File: config.mk
export PLATFORM = ihp-sg13g2
export DESIGN_NAME = rggen_irq_coalescer
export DESIGN_NICKNAME = d
export VERILOG_FILES = /design/src/rtl/rggen_irq_pkg.sv /design/src/rtl/rggen_popcount.sv /design/src/rtl/rggen_irq_coalescer.sv
export SDC_FILE = /design/constraint.sdc
export NUM_CORES = 1
export LEC_CHECK = 0
export ABC_AREA = 1
export BUFFER_PORTS_ARGS = -buffer_cell sg13g2_buf_2
export CAP_MARGIN = 20
export CORE_MARGIN = 22
export CORE_UTILIZATION = 50
export CTS_BUF_LIST = sg13g2_buf_8
export DETAILED_ROUTE_END_ITERATION = 16
export MAX_ROUTING_LAYER = Metal4
export PLACE_DENSITY = 0.76
export REMOVE_ABC_BUFFERS = 1
export SYNTH_ARGS = -nofsm -noshare
export SYNTH_HDL_FRONTEND = slang
export SYNTH_HIERARCHICAL = 1
export SYNTH_SLANG_ARGS = --single-unit
File: constraint.sdc
create_clock -name i_clk -period 2.2 [get_ports i_clk]
set_input_delay 0.22 -clock i_clk [delete_from_list [all_inputs] [get_ports i_clk]]
set_output_delay 0.22 -clock i_clk [all_outputs]
set_load 0.005 [all_outputs]
File: src/rtl/rggen_irq_pkg.sv
// Shared types for the interrupt coalescer: FSM state encoding and event-count sizing.
package rggen_irq_pkg;

  typedef enum logic [1:0] {
    IDLE    = 2'd0,
    COLLECT = 2'd1,
    FIRE    = 2'd2
  } irq_state_e;

  localparam int CNT_W = 8;
  localparam logic [CNT_W-1:0] CNT_MAX = '1;

endpackage

File: src/rtl/rggen_popcount.sv
// Combinational population count of a WIDTH-bit vector.
module rggen_popcount #(
  parameter  int WIDTH = 8,
  localparam int CW    = $clog2(WIDTH + 1)
) (
  input  logic [WIDTH-1:0] i_bits,
  output logic [CW-1:0]    o_count
);

  always_comb begin
    o_count = '0;
    for (int i = 0; i < WIDTH; i++) begin
      o_count = o_count + CW'(i_bits[i]);
    end
  end

endmodule

File: src/rtl/rggen_irq_coalescer.sv
// Interrupt coalescer: counts rising status bits and fires one irq after THRESHOLD
// events or TIMEOUT cycles since the first event; i_enable=0 bypasses coalescing.
module rggen_irq_coalescer
  import rggen_irq_pkg::*;
#(
  parameter int WIDTH     = 8,
  parameter int THRESHOLD = 4,
  parameter int TIMEOUT   = 16
) (
  input  logic             i_clk,
  input  logic             i_rst,
  input  logic             i_enable,
  input  logic [WIDTH-1:0] i_status,
  output logic             o_irq,
  output logic [CNT_W-1:0] o_event_count,
  output logic             o_busy
);

  localparam int CW = $clog2(WIDTH + 1);
  localparam int TW = $clog2(TIMEOUT + 1);
  // sum width wide enough that neither operand nor the carry can overflow
  localparam int SW = ((CW > CNT_W) ? CW : CNT_W) + 1;

  irq_state_e       state_q, state_d;
  logic [WIDTH-1:0] status_q, status_d;
  logic [CNT_W-1:0] count_q, count_d;
  logic [TW-1:0]    timer_q, timer_d;
  logic             irq_q, irq_d;

  logic [WIDTH-1:0] new_bits;
  logic [CW-1:0]    n_new;
  logic [SW-1:0]    n_new_w;
  logic [SW-1:0]    sum_w;
  logic [CNT_W-1:0] n_new_sat;
  logic [CNT_W-1:0] sum_sat;

  assign new_bits = i_status & ~status_q;

  rggen_popcount #(
    .WIDTH (WIDTH)
  ) u_popcount (
    .i_bits  (new_bits),
    .o_count (n_new)
  );

  always_comb begin
    n_new_w   = SW'(n_new);
    sum_w     = SW'(count_q) + n_new_w;
    n_new_sat = (n_new_w > SW'(CNT_MAX)) ? CNT_MAX : n_new_w[CNT_W-1:0];
    sum_sat   = (sum_w   > SW'(CNT_MAX)) ? CNT_MAX : sum_w[CNT_W-1:0];
  end

  always_comb begin
    state_d  = state_q;
    count_d  = count_q;
    timer_d  = timer_q;
    status_d = i_status;
    if (!i_enable) begin
      state_d = IDLE;
      count_d = '0;
      timer_d = '0;
    end else begin
      case (state_q)
        IDLE: begin
          count_d = '0;
          timer_d = '0;
          if (n_new_w != '0) begin
            count_d = n_new_sat;
            state_d = (n_new_w >= SW'(THRESHOLD)) ? FIRE : COLLECT;
          end
        end
        COLLECT: begin
          // an all-clear status closes the window even if it would also fire
          if (i_status == '0) begin
            state_d = IDLE;
            count_d = '0;
            timer_d = '0;
          end else begin
            count_d = sum_sat;
            // timer stops at TIMEOUT at most, which fits TW bits without wrapping
            timer_d = timer_q + TW'(1);
            if ((sum_sat >= CNT_W'(THRESHOLD)) || (timer_q == TW'(TIMEOUT - 1))) begin
              state_d = FIRE;
            end
          end
        end
        FIRE: begin
          if (i_status == '0) begin
            state_d = IDLE;
            count_d = '0;
            timer_d = '0;
          end
        end
        default: begin
          state_d = IDLE;
          count_d = '0;
          timer_d = '0;
        end
      endcase
    end
    irq_d = (state_d == FIRE) | (!i_enable & (|i_status));
  end

  always_ff @(posedge i_clk) begin
    if (i_rst) begin
      state_q  <= IDLE;
      status_q <= '0;
      count_q  <= '0;
      timer_q  <= '0;
      irq_q    <= 1'b0;
    end else begin
      state_q  <= state_d;
      status_q <= status_d;
      count_q  <= count_d;
      timer_q  <= timer_d;
      irq_q    <= irq_d;
    end
  end

  assign o_irq         = irq_q;
  assign o_event_count = count_q;
  assign o_busy        = (state_q != IDLE);

endmodule

* Yosys cells after proc, flatten, opt, wreduce, memory -nomap -nowiden
Index checks and enable logic that the tools add are counted.
Cells by class: add/subtract/negate cells 9, $lt $le $gt $ge 3, equality and inequality tests 5, mux-type cells 15, bitwise logic cells 5, reductions and logical operators 8
Operator list (number):
- 4-bit by 1-bit adder with 4-bit output | 6
- 8-bit 2-to-1 mux | 3
- 8-bit one-hot mux with 3 select lines | 1
- 2-bit 2-to-1 mux | 6
- 5-bit 2-to-1 mux | 2
- 5-bit one-hot mux with 2 select lines | 1
- 8-bit by 4-bit adder with 9-bit output | 1
- 9-bit by 8-bit > comparator with 1-bit output (second input constant) | 1
- 9-bit nonzero test | 1
- 8-bit bitwise AND | 1
- 8-bit by 3-bit >= comparator with 1-bit output (second input constant) | 1
- 8-bit zero test | 1
- 8-bit inverter | 1
- 8-bit OR reduction | 1
- 2-bit one-hot mux with 3 select lines | 1
- 5-bit by 1-bit adder with 5-bit output (second input constant) | 1
- 5-bit by 4-bit equality test with 1-bit output (second input constant) | 1
- 2-bit equality test (second input constant) | 2
- 4-bit by 3-bit >= comparator with 1-bit output (second input constant) | 1
- 4-bit 2-to-1 mux | 1
- 1-bit by 1-bit adder with 2-bit output | 1
- 2-bit by 1-bit equality test with 1-bit output (second input constant) | 1
- 2-bit zero test | 1
- 2-bit inequality test (second input constant) | 1
- other kinds (7) | 7
Word-level totals: flip-flop bits (word level) 24, bits of input ports 11, output and inout port bits 10, logic and storage cells 50

* Depth between registers and ports, before layout
Gate-level depths: netlist of run 1.
word-level depth 20, depth in mapped cells 24

* Modules after synthesis
The synthesis of run 1 kept the hierarchy.
Modules (own cells, without submodules):
- rggen_irq_coalescer | times used 1, cells each 167, area each 2367.8 µm²
- rggen_popcount | times used 1, cells each 40, area each 368.3 µm²

* Worst setup path after synthesis of run 1
OpenSTA, ideal clock, no wires.
path kind in2reg, from in i_status[4], to reg count_q[0], in the netlist o_event_count[0], setup time 0.123 ns, data arrival time 1.922 ns, setup slack 0.155 ns, stages 18, cells stage by stage inv_1 > nor2_1 > nand2_2 > nand3_1 > nand3_1 > a21oi_2 > xnor2_1 > xor2_1 > nor2_2 > o21ai_1 > nand2_1 > nand2_2 > nand2_2 > a21oi_2 > nand4_1 > nand2_1 > nand2_1 > a21oi_2
On the way: word-level cells in the longest chain between the ends 10, elaborated cells between the ends (all ways) 14
RTL lines:
- start, declared | RTL line rggen_irq_coalescer.sv:13 | input logic [WIDTH-1:0] i_status,
- 8-bit bitwise AND * | RTL line rggen_irq_coalescer.sv:37 | assign new_bits = i_status & ~status_q;
- via new_bits[4] | RTL line rggen_irq_coalescer.sv:30 | logic [WIDTH-1:0] new_bits;
- 4-bit by 1-bit adder with 4-bit output * (4 in a row) | RTL line rggen_popcount.sv:13 | o_count = o_count + CW'(i_bits[i]);
- via n_new[1] | RTL line rggen_irq_coalescer.sv:31 | logic [CW-1:0] n_new;
- 8-bit by 4-bit adder with 9-bit output | RTL line rggen_irq_coalescer.sv:48 | sum_w = SW'(count_q) + n_new_w;
- 9-bit by 8-bit > comparator with 1-bit output | RTL line rggen_irq_coalescer.sv:50 | sum_sat = (sum_w > SW'(CNT_MAX)) ? CNT_MAX : sum_w[CNT_W-1:0];
- 8-bit 2-to-1 mux | RTL line rggen_irq_coalescer.sv:50
- 8-bit 2-to-1 mux | RTL line rggen_irq_coalescer.sv:74 | if (i_status == '0) begin
- 8-bit one-hot mux with 3 select lines * | RTL line rggen_irq_coalescer.sv:63 | case (state_q)
- end signal, assigned | RTL line rggen_irq_coalescer.sv:114 | count_q <= count_d;
- end, declared | RTL line rggen_irq_coalescer.sv:26 | logic [CNT_W-1:0] count_q, count_d;
The timed path passes the listed nets; every way through them passes the cells marked *. A chain may end at the register's enable or synchronous reset.

* Final worst setup path of run 1
from in i_status[4], to reg count_q[5], in the netlist o_event_count[5]
On the way: word-level cells in the longest chain between the ends 10, elaborated cells between the ends (all ways) 12
RTL lines (RTL line):
- 8-bit bitwise AND * | rggen_irq_coalescer.sv:37
- via new_bits[4] | rggen_irq_coalescer.sv:30
- 4-bit by 1-bit adder with 4-bit output * (4 in a row) | rggen_popcount.sv:13
- via n_new[1] | rggen_irq_coalescer.sv:31
- 8-bit by 4-bit adder with 9-bit output * | rggen_irq_coalescer.sv:48
- 9-bit by 8-bit > comparator with 1-bit output | rggen_irq_coalescer.sv:50
- 8-bit 2-to-1 mux * | rggen_irq_coalescer.sv:50
- 8-bit 2-to-1 mux * | rggen_irq_coalescer.sv:74
- 8-bit one-hot mux with 3 select lines * | rggen_irq_coalescer.sv:63
Marks and branches as above.

==> results of run 1 <==
[cells in the mapped netlist (all sizes together)]
cell type / instances
nand3: 9
tiehi: 1
dfrbpq: 24
or2: 1
inv: 33
nor4: 3
xnor2: 7
nor3: 5
nand2b: 6
o21ai: 7
nor2: 26
nand3b: 1
a21o: 1
a22oi: 1
xor2: 5
buf: 3
a21oi: 17
nand2: 53
a221oi: 2
nand4: 1
nor2b: 1
[sequential cells by signal, summed over array words and instances (netlist names)]
register / count
status_q: 8
o_irq: 1
timer_q: 5
o_event_count: 8
state_q: 2
[final cells by class]
class | instances | area (um^2) | area share (%)
clock buffer | 5 | 118 | 3.55
sequential | 24 | 1180 | 35.4
multi-input combinational | 146 | 1390 | 41.7
timing repair buffer | 34 | 285 | 8.57
inverter | 33 | 185 | 5.57
tie | 24 | 174 | 5.24
[layer usage]
layer / up-vias / GRT usage [%] / wire, um
Metal5: - / - / 0
Metal4: 0 / 0 / 74
Metal3: 22 / 7.13 / 1800
Metal2: 558 / 12.4 / 2620
Metal1: 761 / - / -
[cells in the final DEF, fill, tap and decap left out, drive strengths merged, types with 2 or more instances in the layout]
cell,instances
xnor2,7
nand3,9
o21ai,7
buf,39
nor3,5
tiehi,24
nor4,3
xor2,5
nand2,53
dfrbpq,24
inv,33
nor2,26
a21oi,17
a221oi,2
nand2b,6
[per-stage QoR]
step / TNS [ns] / worst slack [ns] / utilization (%) / cells / hold slack [ns]
2_1_floorplan: 0 / 0.140 / - / 227 / 0.276
3_3_place_gp: 0 / 0.0525 / 59.4 / 257 / 0.300
3_5_place_dp: -0.0641 / -0.0187 / 59.4 / 257 / 0.312
4_1_cts: 0 / 0.0965 / 61.6 / 262 / 0.234
5_1_grt: -0.589 / -0.0866 / 63.0 / 266 / 0.240
6_report: 0 / 0.0842 / 63.0 / 266 / 0.238
[worst max-delay path, cell delays in order]
cell and delay (ns):
buf_2 0.06, inv_1 0.04, nor2_2 0.10, nand2_2 0.10, nand3_1 0.09, nand3_1 0.13, inv_1 0.06, a21oi_2 0.04
xnor2_1 0.18, xor2_1 0.23, nor2_2 0.08, o21ai_1 0.12, nand2_1 0.08, nand2_2 0.05, nand2_2 0.06, a21oi_2 0.08
nand4_1 0.10, buf_2 0.13, nand2_1 0.04, nand2_1 0.05, a21oi_1 0.08
[power by group through the flow]
stage               Combinational, mW  Clock [mW]  Sequential (mW)
floorplan                       0.189           0            0.639
finish                          0.282       0.271            0.637
CTS                             0.261       0.278            0.636
detailed placement              0.260           0            0.642
global placement                0.256           0            0.641
global route                    0.314       0.294            0.639
[how the worst max path moves through the flow]
stage | startpoint | endpoint | cells after the start
after floorplan | i_status[4] | o_event_count[0] | 18
after global placement | i_status[4] | o_event_count[0] | 20
after detailed placement | i_status[4] | o_event_count[1] | 20
after CTS | status_q[4] | o_event_count[1] | 18
after global routing | i_status[2] | o_event_count[4] | 21
final | i_status[4] | o_event_count[5] | 21
[kinds of logic after synthesis]
family                    after synthesis
buffers and inverters                  36
and+or+nand+nor                       106
other                                   1
DFF                                    24
xor gates and xnor gates               12
AOI/OAI and AO/OA                      28
[what timing repair did]
action,4_1_cts,5_1_grt
resized for setup,0,11
endpoints found under the setup margin,0,11
setup buffers,0,4
==> key figures, run 1 <==
Outcome
  – Status: complete, no violations

Flow run
  – MaxCap Viol Count: 0

Synthesis
  – Cell taking the most area after synthesis: dfrbpq_1
  – Simple-Gate Fraction of Synth Area: 31.6%
  – Avg Inst Size Synth: ~13 um^2
  – Synth top area share: a little over two fifths
  – Synth area leaders: dfrbpq_1 (43%), nand2_1 (12%), nor2_1 (6.6%), inv_1 (6.4%), xnor2_1 (3.7%)
  – Compound-cell area share of the yosys netlist: between 10% and 20%
  – Mux share of post-synthesis cell area: 0%
  – Post-Synthesis Cells: 207
  – Post-synthesis cell type count: 26
  – Register area share after synthesis: roughly 43%
  – Synthesized area: ~2700 um^2
  – Largest family of logic cells by synthesized area: simple AND/OR/NAND/NOR gates
  – Yosys warns: 4
  – Yosys reg bits: 24
  – XOR/XNOR share of the synthesized area: 6.37%

Critical path
  – R2r worst-path depth: 19
  – CP Data Required Time: 2.21 ns
  – CP Class: primary input to flip-flop
  – CP arrival: 2.13 ns
  – Start of the worst register-to-register path: status_q[4]
  – R2R Setup Slk: approximately 0.10 ns
  – Worst R2R End: o_event_count[5]
  – Crit path max fanout: 6
  – CP Capture Type: flip-flop
  – CP Launch Type: primary input

Global route
  – Initial antenna violation count: 0
  – Vias in the first global route: 1359
  – Total GRT Usage: under 10%
  – Total grt overflow: 0
  – Largest net degree at the start of global routing: 9
  – First-pass GRT wire length: 7410 um

Floorplan
  – Tap cells: 0
  – Initial core utilization: around 52%
  – Die footprint: 13900 um^2
  – Total I/O pin count: 21
  – Die Wd: approximately 120 um
  – Die span in y: roughly 120 um
  – Core Footprint: 5270 um^2
  – Row cnt: 19

Routing
  – Routed len/inst: roughly 17 um
  – Number of nets still failing antenna checks after routing: 0
  – 1st-pass router iterations: 4
  – Via-per-instance ratio: roughly 5
  – DRT iter0 DRCs: 63
  – Drt drc: 0
  – Final WL: 4490 um
  – Via count: 1341

Place
  – GPL Wtd Cong: ~0.58
  – Placed inst area: around 3100 um^2
  – PortBufs: 20
  – HPWL reported at the end of detailed placement: approximately 3600 um

Clock network
  – CTS tree: built
  – Clock Root Buffer: buf_8
  – Maximum level of the CTS H-tree: 2
  – CTS Buffer Depth: 2
  – Clock sinks: 24
  – Clock Pin Slew Worst Setup and Hold Paths: 0.03 ns
  – Number of hold buffers added after cts: 0
  – Worst-Skew Late Latency: between 0.1 and 0.15 ns
  – Num CTS Buffers: 5

Timing
  – Setup Viol. Count Final: 0
  – Slew Viols, Final: 0
  – Worst rel slew slack: 80.7%
  – Unrepaired setup endpoints after global routing: true
  – Crit share post-route: slightly below 100%
  – Tmin final: ~2.1 ns
  – Fin. Hold Viols: 0
  – Pins over their fanout limit: 0
  – Worst Skew: 0.00112 ns
  – FMAX: ~470 MHz
  – Least-Margin Pin Slew: 0.484 ns

Pwr
  – Reg power frac: between 50% and 60%
  – Combinational Power Share: between 20% and 30%
  – PwrDens: 358 nW/um^2
  – Internal power: about 910 uW
  – Total Power: ~1.2 mW
  – LEAKAGE: between 100 and 150 nW
  – Largest vdd supply drop: between 3 and 4 mV
  – Switching power total: roughly 280 uW
  – Sw Ratio: between 20% and 30%
  – Clock power frac: a little under a quarter

Layout
  – Fill cell count: roughly 280
  – N_diodes: 0
  – Syn-to-layout area delta: 21.5%
  – Final instance area: 3320 um^2
  – Final net count: 279
  – Share of layout cells above drive strength 1: approximately a fifth

Min path
  – Hold Startpoint: i_rst
  – Hold path endpoint: status_q[1]
  – Tightest Hold Check Type: primary input to flip-flop
  – Hold Path Depth: 2
Note: power is estimated with default switching activity, not from simulation.
==> run 2: changes to the inputs <==
- CORE_ASPECT_RATIO: unset -> 1.2
- CORE_UTILIZATION: 50 -> 35
- PLACE_DENSITY: 0.76 -> 0.58
==> key figures, run 2 (synthesized netlist as in run 1, its figures left out) <==
Global route
  – Initial antenna violation count: 0
  – Total grt overflow: 0
  – Largest net degree at the start of global routing: 9
  – First-pass GRT wire length: between 7000 and 8000 um
  – Total GRT Usage: 5.24%
  – Vias in the first global route: between 1k and 1.5k

Critical path
  – Slowest cell on crit path: xor2_1
  – CP Capture Type: flip-flop
  – CP Data Required Time: 2.22 ns
  – CP arrival: ~2.1 ns
  – Top Family by Delay on Critical Path: simple AND/OR/NAND/NOR gates
  – Crit path max fanout: 6
  – CP Launch Type: primary input
  – Worst path max stage delay: 0.22 ns
  – CP Class: primary input to flip-flop
  – CP bufs+invs: 3
  – CP cell instances: buf_2 -> inv_1 -> nor2_1 -> or2_1 -> nand2_1 -> xnor2_1 -> a21oi_2 -> xnor2_1 -> xor2_1 -> nand2_1 -> o21ai_1 -> nand2_1 -> nand2_2 -> nand2_2 -> a21oi_2 -> nand4_1 -> buf_2 -> nand2_1 -> nand2_1 -> a21oi_2
  – CP most frequent cell: nand2_1

Clock network
  – CTS Buffer Depth: 2
  – Clock Pin Slew Worst Setup and Hold Paths: around 0.030 ns
  – Num CTS Buffers: 5
  – CTS tree: built
  – Worst-Skew Late Latency: 0.14 ns
  – Clock Root Buffer: buf_8
  – Maximum level of the CTS H-tree: 2
  – Clock sinks: 24

Timing
  – Crit share post-route: around 93%
  – Setup Viol. Count Final: 0
  – Least-Margin Pin Slew: 0.394 ns
  – FMAX: 490 MHz
  – Unrepaired setup endpoints after global routing: true
  – Tmin final: 2.04 ns
  – Slew Viols, Final: 0
  – Pins over their fanout limit: 0
  – Setup TNS: 0 ns
  – Fin. Hold Viols: 0
  – Worst Skew: around 0.0026 ns
  – Worst rel slew slack: 84.3%

Routing
  – Via-per-instance ratio: 4.92
  – 1st-pass router iterations: 4
  – Number of nets still failing antenna checks after routing: 0
  – Via count: between 1k and 1.5k
  – Metal2 wire length: 2790 um
  – WL Metal4: about 30 um
  – Routed len/inst: between 15 and 20 um
  – Drt drc: 0
  – Metal3 WL post-DR: about 1800 um
  – Final WL: between 4000 and 5000 um
  – DRT iter0 DRCs: 36

Pwr
  – Combinational Power Share: 23.0%
  – Sw Ratio: about a quarter
  – Reg power frac: about 54%
  – Clock power frac: between 20% and 30%
  – LEAKAGE: roughly 270 nW
  – PwrDens: 361 nW/um^2
  – Largest vdd supply drop: between 5 and 6 mV
  – Internal power: approximately 910 uW
  – Switching power total: 279 uW

Floorplan
  – Total I/O pin count: 21
  – Die span in y: about 140 um
  – Tap cells: 0
  – Die Wd: 125 um
  – Initial core utilization: a little over a third
  – Core Footprint: about 7600 um^2
  – Row cnt: 25
  – Die footprint: roughly 18000 um^2

Layout
  – Multi-input logic area: about 1300 um^2
  – Seq. cell area: between 1000 and 1500 um^2
  – Commonest non-fill, non-tap cells in the layout: nand2_1 (45), inv_1 (32), dfrbpq_1 (24), tiehi (24), nor2_1 (23)
  – Syn-to-layout area delta: 20.2%
  – Share of layout cells above drive strength 1: approximately 17%
  – Most common cell after layout, fill and taps aside: nand2_1
  – Final instance area: 3290 um^2
  – N_diodes: 0
  – Fill cell count: between 500 and 600
  – Final net count: about 280

Min path
  – Tightest Hold Check Type: primary input to flip-flop

Outcome
  – Status: complete, no violations

Place
  – Placed inst area: ~3100 um^2
  – PortBufs: 20
  – HPWL reported at the end of detailed placement: roughly 3700 um
  – GPL Wtd Cong: 0.609

Flow run
  – MaxCap Viol Count: 0
-- run 2: per-layer routing --
| layer | vias to the layer above | share of wire [%] | global-route usage (%) |
|---|---|---|---|
| Metal5 | - | 0 | - |
| Metal2 | 537 | 61 | 10.2 |
| Metal4 | 0 | 0.65 | 0 |
| Metal3 | 4 | 39 | 5.46 |
| Metal1 | 767 | - | - |
-- run 2: path summary, 6_finish.rpt --
| path | cells past startpoint | startpoint | slack, ns | end |
|---|---|---|---|---|
| min | 2 | i_rst | 0.24 | status_q[3] |
| min reg2reg | 2 | timer_q[2] | 0.31 | timer_q[2] |
| max reg2reg | 18 | status_q[0] | 0.17 | o_event_count[3] |
| max | 20 | i_status[0] | 0.16 | o_event_count[3] |
-- run 2: area by class of cell --
cell class | count | area share (%)
Sequential cell | 24 | 35.8
Timing Repair Buffer | 34 | 8.66
Tie cell | 24 | 5.30
Clock buffer | 5 | 3.59
Inverter | 33 | 5.63
Multi-Input combinational cell | 146 | 41.1
-- run 2: metrics by stage --
stage	std cells	util (%)	setup slack [ns]	power, mW	hold WS [ns]
2_1_floorplan	227	-	0.140	0.828	0.276
3_3_place_gp	258	41.5	0.0538	0.907	0.302
3_5_place_dp	258	41.5	-0.00449	0.907	0.304
4_1_cts	263	43.0	0.129	1.19	0.237
5_1_grt	266	43.4	-0.0580	1.25	0.248
6_report	266	43.4	0.161	1.19	0.244
-- run 2: power by group through the flow --
stage,sequential [mW],clock [mW],combinational [mW]
after floorplan,0.639,0,0.189
after global placement,0.641,0,0.266
after detailed placement,0.641,0,0.266
after CTS,0.636,0.288,0.267
after global routing,0.638,0.301,0.308
final,0.636,0.278,0.273
-- run 2: what timing repair did --
item | 4_1_cts | 5_1_grt
setup buffers | 0 | 3
gates resized for setup | 0 | 2
endpoints found under the setup margin | 0 | 11
hold buffers | 0 | 0
==> run 3: changes to the inputs <==
- CORE_UTILIZATION: 35 -> 45
- PLACE_DENSITY: 0.58 -> 0.7
- clock period: 2.2 -> 2.4 ns (I/O delays scaled with it)
==> key figures, run 3 (synthesized netlist as in run 1, its figures left out) <==
Layout
  – N_diodes: 0
  – Multi-input logic area: about 1300 um^2
  – Fill cell count: around 360
  – Share of layout cells above drive strength 1: between 15 and 20%
  – Syn-to-layout area delta: 19.0%
  – Final net count: roughly 280
  – Commonest non-fill, non-tap cells in the layout: nand2_1 (45), inv_1 (32), nor2_1 (25)
  – Post-route core utilization: a little under three fifths
  – Seq. cell area: ~1200 um^2
  – Most common cell after layout, fill and taps aside: nand2_1

Floorplan
  – Die footprint: 14900 um^2
  – Die span in y: approximately 130 um
  – Total I/O pin count: 21
  – Row cnt: 22
  – Die Wd: roughly 120 um
  – Initial core utilization: between 40 and 50%
  – Core Footprint: between 5000 and 6000 um^2
  – Tap cells: 0

Critical path
  – CP Data Required Time: around 2.4 ns
  – CP Class: primary input to flip-flop
  – Worst R2R End: o_event_count[5]
  – CP cell instances: buf_2 -> inv_1 -> nor2_1 -> nand2_2 -> nand3_1 -> nand2_1 -> xnor2_1 -> xnor2_1 -> nand2_2 -> nand2_1 -> nand2_1 -> xor2_1 -> nand2_1 -> nand2_2 -> nand2_2 -> a21oi_2 -> nand4_1 -> buf_4 -> nand2_1 -> nand2_1 -> a21oi_1
  – CP bufs+invs: 3
  – CP Capture Type: flip-flop
  – Slowest cell on crit path: xnor2_1
  – R2r worst-path depth: 19
  – Top Family by Delay on Critical Path: simple AND/OR/NAND/NOR gates
  – Start of the worst register-to-register path: status_q[4]
  – Crit path max fanout: 6
  – CP Launch Type: primary input
  – R2R Setup Slk: about 0.27 ns
  – CP arrival: about 2.2 ns
  – CP most frequent cell: nand2_1
  – Worst path max stage delay: 0.19 ns

Routing
  – Via count: roughly 1.3k
  – Final WL: approximately 4500 um
  – DRT iter0 DRCs: 62
  – Number of nets still failing antenna checks after routing: 0
  – 1st-pass router iterations: 4
  – Via-per-instance ratio: slightly below 5
  – Drt drc: 0
  – Routed len/inst: ~17 um

Flow run
  – MaxCap Viol Count: 0

Clock network
  – CTS tree: built
  – Clock Pin Slew Worst Setup and Hold Paths: approximately 0.03 ns
  – Clock Root Buffer: buf_8
  – Worst-Skew Late Latency: around 0.14 ns
  – Cts repair resizes: 0
  – Maximum level of the CTS H-tree: 2
  – # Post-CTS Setup Buffers: 0
  – Number of hold buffers added after cts: 0
  – CTS Buffer Depth: 2
  – Num CTS Buffers: 5
  – Clock sinks: 24

Global route
  – Initial antenna violation count: 0
  – Vias in the first global route: 1343
  – First-pass GRT wire length: between 7000 and 8000 um
  – Total GRT Usage: 6.46%
  – Total grt overflow: 0
  – Largest net degree at the start of global routing: 9

Timing
  – Worst Skew: roughly 0.0011 ns
  – Unrepaired setup endpoints after global routing: false
  – Slew Viols, Final: 0
  – Pins over their fanout limit: 0
  – Setup Viol. Count Final: 0
  – Least-Margin Pin Slew: between 0.4 and 0.5 ns
  – Worst rel slew slack: between 80% and 90%
  – Fin. Hold Viols: 0
  – Tmin final: around 2.2 ns
  – FMAX: about 460 MHz
  – Crit share post-route: 89.6%

Pwr
  – Switching power total: around 250 uW
  – PwrDens: around 330 nW/um^2
  – Sw Ratio: between 20% and 30%
  – Internal power: between 800 and 900 uW
  – Total Power: roughly 1.1 mW
  – Clock power frac: a little under a quarter
  – Reg power frac: a little over half
  – Combinational Power Share: 22.6%
  – Largest vdd supply drop: around 3.4 mV
  – LEAKAGE: about 170 nW

Min path
  – Hold Path Depth: 2
  – Hold Startpoint: i_rst
  – Hold path endpoint: status_q[3]
  – Tightest Hold Check Type: primary input to flip-flop

Outcome
  – Status: complete, no violations

Place
  – HPWL reported at the end of detailed placement: ~3600 um
  – GPL Wtd Cong: ~0.58
  – PortBufs: 20
run 3: cell types whose count changed in the layout (fill, tap and decap cells not counted):
cell	delta
nor2_1	+2
buf_4	+1
nor2_2	-2
buf_1	-4
buf_2	-1
run 3: stage by stage:
step	area (um^2)	instances	setup slack (ns)	hold WS, ns	setup TNS, ns
final	3260	262	0.248	0.252	0
after global routing	3260	262	0.0128	0.251	0
after CTS	3220	258	0.116	0.248	0
after detailed placement	3100	253	-0.00862	0.301	-0.0167
after global placement	3100	253	0.0606	0.299	0
after floorplan	2880	227	0.320	0.280	0
run 3: power by group through the flow:
stage / registers [mW] / logic [mW] / clock network (mW)
floorplan: 0.586 / 0.173 / 0
global placement: 0.587 / 0.234 / 0
detailed placement: 0.587 / 0.233 / 0
global route: 0.584 / 0.276 / 0.277
CTS: 0.583 / 0.235 / 0.261
finish: 0.582 / 0.243 / 0.252
run 3: worst max path at each step:
| stage | to | cells after the start | startpoint | slack (ns) |
|---|---|---|---|---|
| global placement | o_event_count[1] | 19 | i_status[4] | 0.06 |
| finish | o_event_count[5] | 21 | i_status[4] | 0.25 |
| global route | o_irq | 18 | i_status[4] | 0.01 |
| floorplan | o_event_count[0] | 18 | i_status[4] | 0.32 |
| CTS | o_event_count[5] | 19 | i_status[4] | 0.12 |
| detailed placement | o_event_count[1] | 19 | i_status[4] | -0.009 |
run 3: per-layer routing:
layer   part of all wire (%)  GRT usage, %  routed length (um)  vias up
Metal2                    60          12.7                2670      522
Metal5                     0             -                   0        -
Metal3                    38          6.62                1710       12
Metal1                     -             -                   -      754
Metal4                   1.7             0                  74        0
run 3: area by class of cell:
cell class                 count  share of cell area (%)
timing repair buffer          30                    8.02
inverter                      33                    5.68
clock buffer                   5                    3.62
tie                           24                    5.35
sequential                    24                    36.1
multi-input combinational    146                    41.2
